$ cat src/rtl/mips_cpu_bus_master.sv
// Bridges single-request MIPS core loads/stores onto a 32-bit waitrequest-style bus.
// Optional macro BUS_WAIT_TIMEOUT_EN aborts a bus cycle stalled for TIMEOUT_CYCLES waits.
module mips_cpu_bus_master #(
    parameter int unsigned TIMEOUT_CYCLES = 32'd64
) (
    input  logic        clk,
    input  logic        rst_n,
    input  logic        req_valid,
    output logic        req_ready,
    input  logic        req_write,
    input  logic [1:0]  req_size,
    input  logic        req_signed,
    input  logic [31:0] req_addr,
    input  logic [31:0] req_wdata,
    output logic        resp_valid,
    output logic [31:0] resp_rdata,
    output logic        resp_err,
    output logic        read,
    output logic        write,
    output logic [3:0]  byteenable,
    output logic [31:0] addr,
    output logic [31:0] writedata,
    input  logic        waitrequest,
    input  logic [31:0] readdata
);

    typedef enum logic [1:0] {
        IDLE  = 2'd0,
        ISSUE = 2'd1,
        RDATA = 2'd2,
        RESP  = 2'd3
    } state_t;

    function automatic logic is_misaligned(input logic [1:0] size, input logic [1:0] off);
        logic bad;
        case (size)
            2'b00:   bad = 1'b0;
            2'b01:   bad = off[0];
            default: bad = (off != 2'b00);
        endcase
        return bad;
    endfunction

    function automatic logic [3:0] calc_be(input logic [1:0] size, input logic [1:0] off);
        logic [3:0] be;
        case (size)
            2'b00:   be = 4'b0001 << off;
            2'b01:   be = off[1] ? 4'b1100 : 4'b0011;
            default: be = 4'b1111;
        endcase
        return be;
    endfunction

    function automatic logic [31:0] calc_wdata(input logic [1:0] size, input logic [31:0] wd);
        logic [31:0] lanes;
        case (size)
            2'b00:   lanes = {4{wd[7:0]}};
            2'b01:   lanes = {2{wd[15:0]}};
            default: lanes = wd;
        endcase
        return lanes;
    endfunction

    // Pull the addressed lane down to bit 0 and extend it to 32 bits.
    function automatic logic [31:0] extract(input logic [1:0] size, input logic sgn,
                                            input logic [1:0] off, input logic [31:0] rd);
        logic [7:0]  b;
        logic [15:0] h;
        logic [31:0] res;
        case (off)
            2'b00:   b = rd[7:0];
            2'b01:   b = rd[15:8];
            2'b10:   b = rd[23:16];
            2'b11:   b = rd[31:24];
            default: b = 8'h00;
        endcase
        h = off[1] ? rd[31:16] : rd[15:0];
        case (size)
            2'b00:   res = sgn ? {{24{b[7]}}, b} : {24'h000000, b};
            2'b01:   res = sgn ? {{16{h[15]}}, h} : {16'h0000, h};
            default: res = rd;
        endcase
        return res;
    endfunction

    state_t      state_q, state_d;
    logic        req_ready_q, req_ready_d;
    logic        is_write_q, is_write_d;
    logic [1:0]  size_q, size_d;
    logic        signed_q, signed_d;
    logic [1:0]  off_q, off_d;
    logic        read_q, read_d;
    logic        write_q, write_d;
    logic [3:0]  byteenable_q, byteenable_d;
    logic [31:0] addr_q, addr_d;
    logic [31:0] writedata_q, writedata_d;
    logic        resp_valid_q, resp_valid_d;
    logic        resp_err_q, resp_err_d;
    logic [31:0] resp_rdata_q, resp_rdata_d;

`ifdef BUS_WAIT_TIMEOUT_EN
    localparam int unsigned CW = $clog2(TIMEOUT_CYCLES + 32'd1);
    logic [CW-1:0] tmo_cnt_q, tmo_cnt_d;
`endif

    // Next-state and next-output computation for the transaction FSM.
    always_comb begin
        state_d      = state_q;
        is_write_d   = is_write_q;
        size_d       = size_q;
        signed_d     = signed_q;
        off_d        = off_q;
        read_d       = read_q;
        write_d      = write_q;
        byteenable_d = byteenable_q;
        addr_d       = addr_q;
        writedata_d  = writedata_q;
        resp_valid_d = 1'b0;
        resp_err_d   = 1'b0;
        resp_rdata_d = resp_rdata_q;
`ifdef BUS_WAIT_TIMEOUT_EN
        tmo_cnt_d    = tmo_cnt_q;
`endif
        case (state_q)
            IDLE: begin
                if (req_valid) begin
                    is_write_d = req_write;
                    size_d     = req_size;
                    signed_d   = req_signed;
                    off_d      = req_addr[1:0];
                    if (is_misaligned(req_size, req_addr[1:0])) begin
                        state_d      = RESP;
                        resp_valid_d = 1'b1;
                        resp_err_d   = 1'b1;
                    end else begin
                        state_d      = ISSUE;
                        read_d       = ~req_write;
                        write_d      = req_write;
                        byteenable_d = calc_be(req_size, req_addr[1:0]);
                        addr_d       = {req_addr[31:2], 2'b00};
                        writedata_d  = calc_wdata(req_size, req_wdata);
`ifdef BUS_WAIT_TIMEOUT_EN
                        tmo_cnt_d    = '0;
`endif
                    end
                end else begin
                    state_d = IDLE;
                end
            end
            ISSUE: begin
                if (!waitrequest) begin
                    read_d  = 1'b0;
                    write_d = 1'b0;
                    if (is_write_q) begin
                        state_d      = RESP;
                        resp_valid_d = 1'b1;
                    end else begin
                        state_d = RDATA;
                    end
                end else begin
`ifdef BUS_WAIT_TIMEOUT_EN
                    tmo_cnt_d = tmo_cnt_q + 1'b1;
                    // The wait that brings the count to the limit is the last one tolerated.
                    if (32'(tmo_cnt_d) >= TIMEOUT_CYCLES) begin
                        read_d       = 1'b0;
                        write_d      = 1'b0;
                        state_d      = RESP;
                        resp_valid_d = 1'b1;
                        resp_err_d   = 1'b1;
                    end else begin
                        state_d = ISSUE;
                    end
`else
                    state_d = ISSUE;
`endif
                end
            end
            RDATA: begin
                resp_rdata_d = extract(size_q, signed_q, off_q, readdata);
                resp_valid_d = 1'b1;
                state_d      = RESP;
            end
            RESP: begin
                state_d = IDLE;
            end
            default: begin
                state_d = IDLE;
                read_d  = 1'b0;
                write_d = 1'b0;
            end
        endcase
        req_ready_d = (state_d == IDLE);
    end

    // State and registered-output flops; reset aborts any transaction silently.
    always_ff @(posedge clk or negedge rst_n) begin
        if (!rst_n) begin
            state_q      <= IDLE;
            req_ready_q  <= 1'b1;
            is_write_q   <= 1'b0;
            size_q       <= 2'b00;
            signed_q     <= 1'b0;
            off_q        <= 2'b00;
            read_q       <= 1'b0;
            write_q      <= 1'b0;
            byteenable_q <= 4'b0000;
            addr_q       <= 32'h0000_0000;
            writedata_q  <= 32'h0000_0000;
            resp_valid_q <= 1'b0;
            resp_err_q   <= 1'b0;
            resp_rdata_q <= 32'h0000_0000;
`ifdef BUS_WAIT_TIMEOUT_EN
            tmo_cnt_q    <= '0;
`endif
        end else begin
            state_q      <= state_d;
            req_ready_q  <= req_ready_d;
            is_write_q   <= is_write_d;
            size_q       <= size_d;
            signed_q     <= signed_d;
            off_q        <= off_d;
            read_q       <= read_d;
            write_q      <= write_d;
            byteenable_q <= byteenable_d;
            addr_q       <= addr_d;
            writedata_q  <= writedata_d;
            resp_valid_q <= resp_valid_d;
            resp_err_q   <= resp_err_d;
            resp_rdata_q <= resp_rdata_d;
`ifdef BUS_WAIT_TIMEOUT_EN
            tmo_cnt_q    <= tmo_cnt_d;
`endif
        end
    end

    assign req_ready  = req_ready_q;
    assign resp_valid = resp_valid_q;
    assign resp_err   = resp_err_q;
    assign resp_rdata = resp_rdata_q;
    assign read       = read_q;
    assign write      = write_q;
    assign byteenable = byteenable_q;
    assign addr       = addr_q;
    assign writedata  = writedata_q;

endmodule

$ cat config.mk
export PLATFORM = asap7
export DESIGN_NAME = mips_cpu_bus_master
export DESIGN_NICKNAME = d
export VERILOG_FILES = /design/src/rtl/mips_cpu_bus_master.sv
export SDC_FILE = /design/constraint.sdc
export NUM_CORES = 1
export LEC_CHECK = 0
export BUFFER_PORTS_ARGS = -buffer_cell BUFx2_ASAP7_75t_R
export CAP_MARGIN = 20
export CORE_ASPECT_RATIO = 0.7
export CORE_UTILIZATION = 52
export CORNER = TC
export CTS_CLUSTER_DIAMETER = 40
export CTS_CLUSTER_SIZE = 40
export DETAILED_ROUTE_END_ITERATION = 12
export HOLD_SLACK_MARGIN = 5.0
export PLACE_DENSITY = 0.8
export SETUP_SLACK_MARGIN = 20.0
export SYNTH_ARGS = -nofsm -noshare
export SYNTH_HDL_FRONTEND = slang
export SYNTH_SLANG_ARGS = --single-unit
$ cat constraint.sdc
# times in ps, capacitances in fF
create_clock -name clk -period 520 [get_ports clk]
set_input_delay 52 -clock clk [delete_from_list [all_inputs] [get_ports clk]]
set_output_delay 52 -clock clk [all_outputs]
set_load 5 [all_outputs]
$ cat asap7_excerpts/config.mk
# Excerpt of asap7/config.mk
# The design's config.mk overrides what is set with ?=.
export DONT_USE_CELLS          = *x1p*_ASAP7* *xp*_ASAP7*
export DONT_USE_CELLS          += SDF* ICG*
export IO_PLACER_H             ?= M4
export IO_PLACER_V             ?= M5
export MIN_ROUTING_LAYER       ?= M2
export MIN_CLK_ROUTING_LAYER   ?= M4
export MAX_ROUTING_LAYER       ?= M7
$ cat asap7_excerpts/tech.lef
# Excerpt of asap7/lef/asap7_tech_1x_201209.lef
LAYER M2
  TYPE ROUTING ;
  DIRECTION HORIZONTAL ;
  WIDTH 0.018 ;
  PITCH 0.045 0.036 ;
END M2
LAYER M3
  TYPE ROUTING ;
  DIRECTION VERTICAL ;
  PITCH 0.036 ;
  WIDTH 0.018 ;
END M3
LAYER M4
  TYPE ROUTING ;
  DIRECTION HORIZONTAL ;
  PITCH 0.048 ;
  WIDTH 0.024 ;
END M4
LAYER M5
  TYPE ROUTING ;
  DIRECTION VERTICAL ;
  PITCH 0.048 ;
  WIDTH 0.024 ;
END M5
LAYER M6
  TYPE ROUTING ;
  DIRECTION HORIZONTAL ;
  PITCH 0.064 ;
  WIDTH 0.032 ;
END M6
LAYER M7
  TYPE ROUTING ;
  DIRECTION VERTICAL ;
  PITCH 0.064 ;
  WIDTH 0.032 ;
  TYPE ROUTING ;
  DIRECTION VERTICAL ;
END M7
# Excerpt of asap7/lef/asap7sc7p5t_28_R_1x_220121a.lef
SITE asap7sc7p5t
  CLASS CORE ;
  SIZE 0.054 BY 0.270 ;
END asap7sc7p5t
$ cat asap7_excerpts/setRC.tcl
# Excerpt of asap7/setRC.tcl
# kohm/um and fF/um, for estimates until the routed wires are extracted.
set_layer_rc -layer M2 -resistance 4.62311E-02 -capacitance 1.84542E-01
set_layer_rc -layer M3 -resistance 3.63251E-02 -capacitance 1.53955E-01
set_layer_rc -layer M4 -resistance 2.03083E-02 -capacitance 1.89434E-01
set_layer_rc -layer M5 -resistance 1.93005E-02 -capacitance 1.71593E-01
set_layer_rc -layer M6 -resistance 1.18619E-02 -capacitance 1.76146E-01
set_layer_rc -layer M7 -resistance 1.25311E-02 -capacitance 1.47030E-01
set_wire_rc -signal -resistance 3.23151E-02 -capacitance 1.73323E-01
set_wire_rc -clock -resistance 5.13971E-02 -capacitance 1.44549E-01
$ cat asap7_excerpts/cells.lib
/* Excerpt of the cell library that the flow read, with its values unchanged. Cells: for some kinds
   of gate, the type with the most total area after synthesis. It also covers part of the worst
   setup path after synthesis. Some of that path's arcs have their delay table, in full. Of an arc's
   conditions, only those that set its delay on the path are kept. Further tables are examples, with
   their first few index points only. Units and nominal conditions, the same in each file, are given
   once. Other cells, attributes and tables are omitted. */
/* asap7/lib/NLDM/asap7sc7p5t_AO_RVT_TT_nldm_211120.lib.gz */
library (asap7sc7p5t_AO_RVT_TT_nldm_211120) {
  delay_model : table_lookup;
  capacitive_load_unit (1,ff);
  leakage_power_unit : "1pW";
  time_unit : "1ps";
  voltage_unit : "1V";
  input_threshold_pct_fall : 50;
  input_threshold_pct_rise : 50;
  nom_temperature : 25;
  nom_voltage : 0.7;
  output_threshold_pct_fall : 50;
  output_threshold_pct_rise : 50;
  slew_lower_threshold_pct_fall : 10;
  slew_lower_threshold_pct_rise : 10;
  slew_upper_threshold_pct_fall : 90;
  slew_upper_threshold_pct_rise : 90;
  operating_conditions (PVT_0P7V_25C) {
    process : 1;
    temperature : 25;
    voltage : 0.7;
  }
  lu_table_template (delay_template_7x7_x1) {
    variable_1 : input_net_transition;
    variable_2 : total_output_net_capacitance;
  }
  cell (AO21x1_ASAP7_75t_R) {
    area : 0.08748;
    leakage_power () {
      value : 121.333;
    }
    pin (Y) {
      direction : output;
      function : "(A1 * A2) + (B)";
      max_capacitance : 46.08;
    }
    pin (A1) {
      direction : input;
      capacitance : 0.556025;
    }
    pin (A2) {
      direction : input;
      capacitance : 0.57002;
    }
    pin (B) {
      direction : input;
      capacitance : 0.570737;
    }
  }
  cell (AO32x2_ASAP7_75t_R) {
    area : 0.13122;
    pin (Y) {
      direction : output;
      function : "(A1 * A2 * A3) + (B1 * B2)";
      max_capacitance : 92.16;
      timing () {
        related_pin : "B1";
        timing_sense : positive_unate;
        timing_type : combinational;
        when : "(A1 * A2 * !A3 * B2)";
        cell_fall (delay_template_7x7_x1) {
          index_1 ("5, 10, 20, 40, 80, 160, 320");
          index_2 ("1.44, 2.88, 5.76, 11.52, 23.04, 46.08, 92.16");
          values ( \
            "35.4241, 39.4736, 45.9315, 56.7692, 76.3613, 114.161, 189.16", \
            "36.8007, 40.8471, 47.3012, 58.1052, 77.6975, 115.474, 190.496", \
            "39.723, 43.7628, 50.2336, 61.0725, 80.6702, 118.459, 193.481", \
            "46.413, 50.4486, 56.9207, 67.7619, 87.3657, 125.168, 200.186", \
            "58.2533, 62.3831, 68.9248, 79.8478, 99.4537, 137.264, 212.301", \
            "74.8786, 79.3626, 86.2405, 97.4471, 117.345, 155.257, 230.151", \
            "97.6943, 102.704, 110.317, 121.85, 142.057, 179.984, 255.405" \
          );
        }
      }
    }
    pin (A1) {
      direction : input;
      capacitance : 0.508399;
    }
    pin (A2) {
      direction : input;
      capacitance : 0.416656;
    }
    pin (A3) {
      direction : input;
      capacitance : 0.463995;
    }
    pin (B1) {
      direction : input;
      capacitance : 0.444464;
    }
    pin (B2) {
      direction : input;
      capacitance : 0.401344;
    }
  }
}
/* asap7/lib/NLDM/asap7sc7p5t_INVBUF_RVT_TT_nldm_220122.lib.gz */
library (asap7sc7p5t_INVBUF_RVT_TT_nldm_211120) {
  cell (INVx1_ASAP7_75t_R) {
    area : 0.04374;
    leakage_power () {
      value : 51.1588;
    }
    pin (Y) {
      direction : output;
      function : "!A";
      max_capacitance : 46.08;
    }
    pin (A) {
      direction : input;
      capacitance : 0.619928;
    }
  }
}
/* asap7/lib/NLDM/asap7sc7p5t_OA_RVT_TT_nldm_211120.lib.gz */
library (asap7sc7p5t_OA_RVT_TT_nldm_211120) {
  cell (OA211x2_ASAP7_75t_R) {
    area : 0.11664;
    leakage_power () {
      value : 158.446;
    }
    pin (Y) {
      direction : output;
      function : "(A1 * B * C) + (A2 * B * C)";
      max_capacitance : 92.16;
    }
    pin (A1) {
      direction : input;
      capacitance : 0.488092;
    }
    pin (A2) {
      direction : input;
      capacitance : 0.516908;
    }
    pin (B) {
      direction : input;
      capacitance : 0.393812;
    }
    pin (C) {
      direction : input;
      capacitance : 0.404454;
    }
  }
}
/* asap7/lib/NLDM/asap7sc7p5t_SEQ_RVT_TT_nldm_220123.lib */
library (asap7sc7p5t_SEQ_RVT_TT_nldm_220123) {
  lu_table_template (delay_template_7x7) {
    variable_1 : input_net_transition;
    variable_2 : total_output_net_capacitance;
  }
  power_lut_template (passive_power_template_7x1) {
    variable_1 : input_transition_time;
  }
  cell (DFFASRHQNx1_ASAP7_75t_R) {
    area : 0.37908;
    leakage_power () {
      value : 288.555;
    }
    pin (QN) {
      direction : output;
      function : "IQN";
      max_capacitance : 46.08;
      timing () {
        related_pin : "CLK";
        timing_sense : non_unate;
        timing_type : rising_edge;
        cell_fall (delay_template_7x7) {
          index_1 ("5, 10, 20, 40, 80, 160, 320");
          index_2 ("0.72, 1.44, 2.88, 5.76, 11.52, 23.04, 46.08");
          values ( \
            "52.3163, 58.133, 67.2161, 80.6453, 102.26, 141.037, 216.121", \
            "54.0278, 59.8579, 68.9454, 82.3745, 103.994, 142.767, 217.848", \
            "57.3852, 63.2169, 72.3062, 85.7377, 107.359, 146.133, 221.215", \
            "63.0432, 68.8819, 77.9739, 91.4094, 113.046, 151.79, 226.828", \
            "71.2421, 77.1001, 86.1947, 99.6339, 121.274, 160.028, 235.072", \
            "82.509, 88.3227, 97.4044, 110.844, 132.466, 171.227, 246.26", \
            "97.6352, 103.419, 112.47, 125.896, 147.549, 186.348, 261.403" \
          );
        }
      }
    }
    pin (CLK) {
      direction : input;
      capacitance : 0.462899;
      internal_power () {
        when : "(!D * !RESETN * !SETN * !QN)";
        rise_power (passive_power_template_7x1) {
          index_1 ("5, 10");
          values ( \
            "0.267014, 0.264108" \
          );
        }
      }
    }
    pin (D) {
      direction : input;
      capacitance : 0.561679;
    }
    pin (RESETN) {
      direction : input;
      capacitance : 0.73979;
    }
    pin (SETN) {
      direction : input;
      capacitance : 1.07945;
    }
    ff (IQN,IQNN) {
      clear : "!SETN";
      clocked_on : "CLK";
      next_state : "!D";
      preset : "!RESETN";
    }
  }
}
/* asap7/lib/NLDM/asap7sc7p5t_SIMPLE_RVT_TT_nldm_211120.lib.gz */
library (asap7sc7p5t_SIMPLE_RVT_TT_nldm_211120) {
  cell (AND2x2_ASAP7_75t_R) {
    area : 0.08748;
    leakage_power () {
      value : 149.786;
    }
    pin (Y) {
      direction : output;
      function : "(A * B)";
      max_capacitance : 92.16;
    }
    pin (A) {
      direction : input;
      capacitance : 0.483326;
    }
    pin (B) {
      direction : input;
      capacitance : 0.526322;
    }
  }
}
== The excerpt's cells in the synthesized netlist ==
{| class="wikitable"
|+ Cells by type
! cell type !! count !! total area (µm²)
|-
| DFFASRHQNx1 || 111 || 42.078
|-
| AO21x1 || 105 || 9.185
|-
| AND2x2 || 78 || 6.823
|-
| OA211x2 || 48 || 5.599
|-
| INVx1 || 121 || 5.293
|-
| AO32x2 || 1 || 0.131
|-
| types not in the excerpt (20) || 210 || 23.328
|-
| total || 674 || 92.437
|}

== Worst setup path after synthesis, arc by arc ==
Ideal clock, no wire load.

* Path type: register to register
* Clock arrival at the launching flip-flop: 0.0 ps

{| class="wikitable"
|+ Arc by arc
! cell type !! arc !! edges !! slew at the input (ps) !! fanout !! load (fF) !! cell delay (ps) !! arrival at the output (ps)
|-
| DFFASRHQNx1 || CLK -> QN || rise -> fall || 0.0 || 9 || 5.02 || 75.4 || 75.4
|-
| AND2x2 || A -> Y || fall -> fall || 51.7 || 1 || 0.57 || 33.0 || 108.5
|-
| AO21x1 || B -> Y || fall -> fall || 8.7 || 1 || 1.20 || 23.8 || 132.2
|-
| BUFx6f || A -> Y || fall -> fall || 13.3 || 10 || 5.12 || 20.6 || 152.9
|-
| AO32x2 || B1 -> Y || fall -> fall || 10.6 || 7 || 4.85 || 45.4 || 198.3
|-
| BUFx6f || A -> Y || fall -> fall || 26.1 || 10 || 4.95 || 24.7 || 223.0
|-
| OA211x2 || A1 -> Y || fall -> fall || 10.8 || 1 || 0.56 || 30.7 || 253.7
|}

* Arrival time: 253.7 ps
* Data required time: 511.5 ps
* Slack: 257.8 ps

==> flow_summary.ini <==
[worst_setup_path]
crit_path_start_kind = flop
crit_slowest_cell = DFFASRHQNx1
crit_family = flip-flops
path_buf_inv = 1
worst_setup_path_end_kind = flop
max_stage_delay_ps = 118
crit_fanout = 44
cp.arrival_ps = 436
cp.depth = 4
crit_required_ps = 581
path_class = flop to flop
reg2reg_depth = 4
crit_chain = NAND3x2, AO21x2, BUFx3, AOI22x1

[detailed_routing]
drt_iter0_markers = 195
detail_route.vias_per_cell = 6.988
ant_nets = 0
firstDrtPassIters = 4
routedLengthm2_um = 808
drc = 0
finalWirelength_um = 2151
avgRoutedWirePerCell_um = 2.043
route.vias.total = 7358
route.m4.wl_um = 306
m3_length_um = 902

[sta]
rsz0062_at_grt = false
period_minus_slack_ps = 374.9
slew_headroom_pct = 29.21
fmax_mhz = 2667
period_share_pct = 72.10
final-hold-violation-count = 0
clock_skew_ps = 6.137
tightest_slew_ps = 226.5
setup_violations = 0
setup_tns_ps = 0
final-max-slew-violation-count = 0

[power_and_ir_drop]
leakage_nw = 77.67
p_per_area_nw_per_um2 = 13310
ir_drop_mv = 6.130

[yosys]
synthArstFlopShare_pct = 100.0
ys.flop_type = DFFASRHQNx1
synthTopCellsByArea = DFFASRHQNx1 (46%), AO21x1 (9.9%), AND2x2 (7.4%)
ys_types = 26
synthTopCellsByCount = INVx1 (121), DFFASRHQNx1 (111), AO21x1 (105), AND2x2 (78), OA211x2 (48)
synth-seq-area-share_pct = 45.52
synthCells = 674
synth.ff_latch_count = 111
synth_top_area_share_pct = 45.52
synth.avg_cell_area_um2 = 0.1371
yosysWarnings = 1
synth_most_common_cell = INVx1
synth_area_leader_cell = DFFASRHQNx1
netlist_area_um2 = 92.44

[clock_network]
cts-resized-gates = 0
cts_buffer_depth = 2
cts_tree = built
cts_sinks = 111
cts_made_buffers = 9
clk_latency_ps = 70
cts_root_buffer = BUFx4
h-tree-depth = 3
clk_pin_slew_ps = 34

[die]
fp-row-count = 41
core-area_um2 = 175.7
dieArea_um2 = 235.9
die_h_um = 13.16
pin_count = 209
start_util_pct = 52.60
die_w_um = 17.94

[min_path]
hp-class = input pin to async pin

[placement]
portBuffers = 206
gp_congestion = 0.5671
hpwlAfterDp_um = 1593
placed_area_um2 = 111.8

[final_layout]
final_nets = 1070
layout-drive-gt1-share_pct = 42.53
areaGrowthSynthToFinish_pct = 23.55
stdcell_area_um2 = 114.2
antenna_cells = 0

[run_status]
status = finished, final reports clean

[global_route]
grt_max_degree = 45
grt_pass1_vias = 6557
overflow = 0
grt_use_total_pct = 10.83
grt_pass1_wl_um = 3337

[flow_run]
cap_violations = 0
-- cell families after synthesis --
family | share of synthesized area [%]
other | 0.09464
DFF | 45.52
buffers and inverters | 10.11
AOI/OAI and AO/OA | 30.80
and+or+nand+nor | 13.47
-- stage by stage --
stage	worst slack, ps	utilization (%)	power, mW	std cells	hold slack [ps]
floorplan	257.8	-	1.202	785	25.33
global placement	151.0	63.59	1.385	1033	55.80
detailed placement	144.7	63.59	1.391	1033	56.98
CTS	141.9	64.94	1.524	1052	6.436
global route	132.8	64.98	1.574	1053	6.807
finish	145.1	64.98	1.521	1053	7.617
-- power breakdown --
| part | internal (mW) | switching (mW) | total (mW) |
|---|---|---|---|
| Combinational | 0.369 | 0.529 | 0.898 |
| Clock | 0.0459 | 0.0910 | 0.137 |
| Sequential | 0.427 | 0.0595 | 0.486 |
-- path summary, 6_finish.rpt --
path	startpoint	endpoint	slack, ps
setup / recovery	state_q[1]$_DFF_PN0_	byteenable[1]$_DFFE_PN0P_	145
hold / removal	rst_n	writedata[12]$_DFFE_PN0P_	8
setup reg to reg	state_q[1]$_DFF_PN0_	byteenable[1]$_DFFE_PN0P_	145
hold reg to reg	is_write_q$_DFFE_PN0P_	resp_valid$_DFF_PN0_	49
max in group asynchronous	rst_n	writedata[3]$_DFFE_PN0P_	373
min in group clk	req_signed	signed_q$_DFFE_PN0P_	12
-- final cells by class --
type                            instances  area, um2
Sequential cell                       111      42.08
Multi-Input combinational cell        388      40.94
Clock buffer                           10      1.094
Clock inverter                          6      1.064
Inverter                              122      5.351
Timing Repair Buffer                  221      16.34
Fill cell                             990      61.54
Tap cell                               82      2.391
Tie cell                              113      4.943
-- placed cells by master, fill, tap and decap left out --
cell type,n
OAI21x1,4
AOI21x1,26
OAI22x1,1
INVx4,1
OR2x2,3
DFFASRHQNx1,111
BUFx3,11
INVx2,1
OA21x2,20
AO222x2,7
AOI22x1,3
TIELOx1,2
OR3x1,18
NAND3x2,1
AND2x2,78
INVx3,1
TIEHIx1,111
AO32x2,1
NAND2x1,34
AO21x1,104
AO221x1,17
INVx5,2
AND3x1,5
BUFx2,209
AO21x2,1
BUFx4,9
OA211x2,48
INVx1,121
BUFx8,1
NOR2x1,1
AO211x2,16
CKINVDCx6p67,2
BUFx6f,1
-- per-layer routing --
metal / GRT usage (%) / share of wire [%] / vias to the layer above
M4: 4.179 / 14 / 151
M2: 27.71 / 38 / 3891
M1: - / - / 2717
M5: 4.303 / 6.2 / 0
M3: 18.04 / 42 / 599
M6: 0 / 0 / 0
M7: 0 / 0 / -
-- state kept, by name (all words and copies together) (netlist names), 2 cells and up --
signal and flops:
size_q 2, byteenable 4, resp_rdata 32, addr 30, off_q 2, state_q 2, writedata 32
-- what timing repair did --
action	CTS	global route
endpoints found under the setup margin	0	0
hold endpoints to repair	40	1
setup buffers	0	0
hold buffers	3	1
No activity file was read; power rests on OpenSTA's default activity.
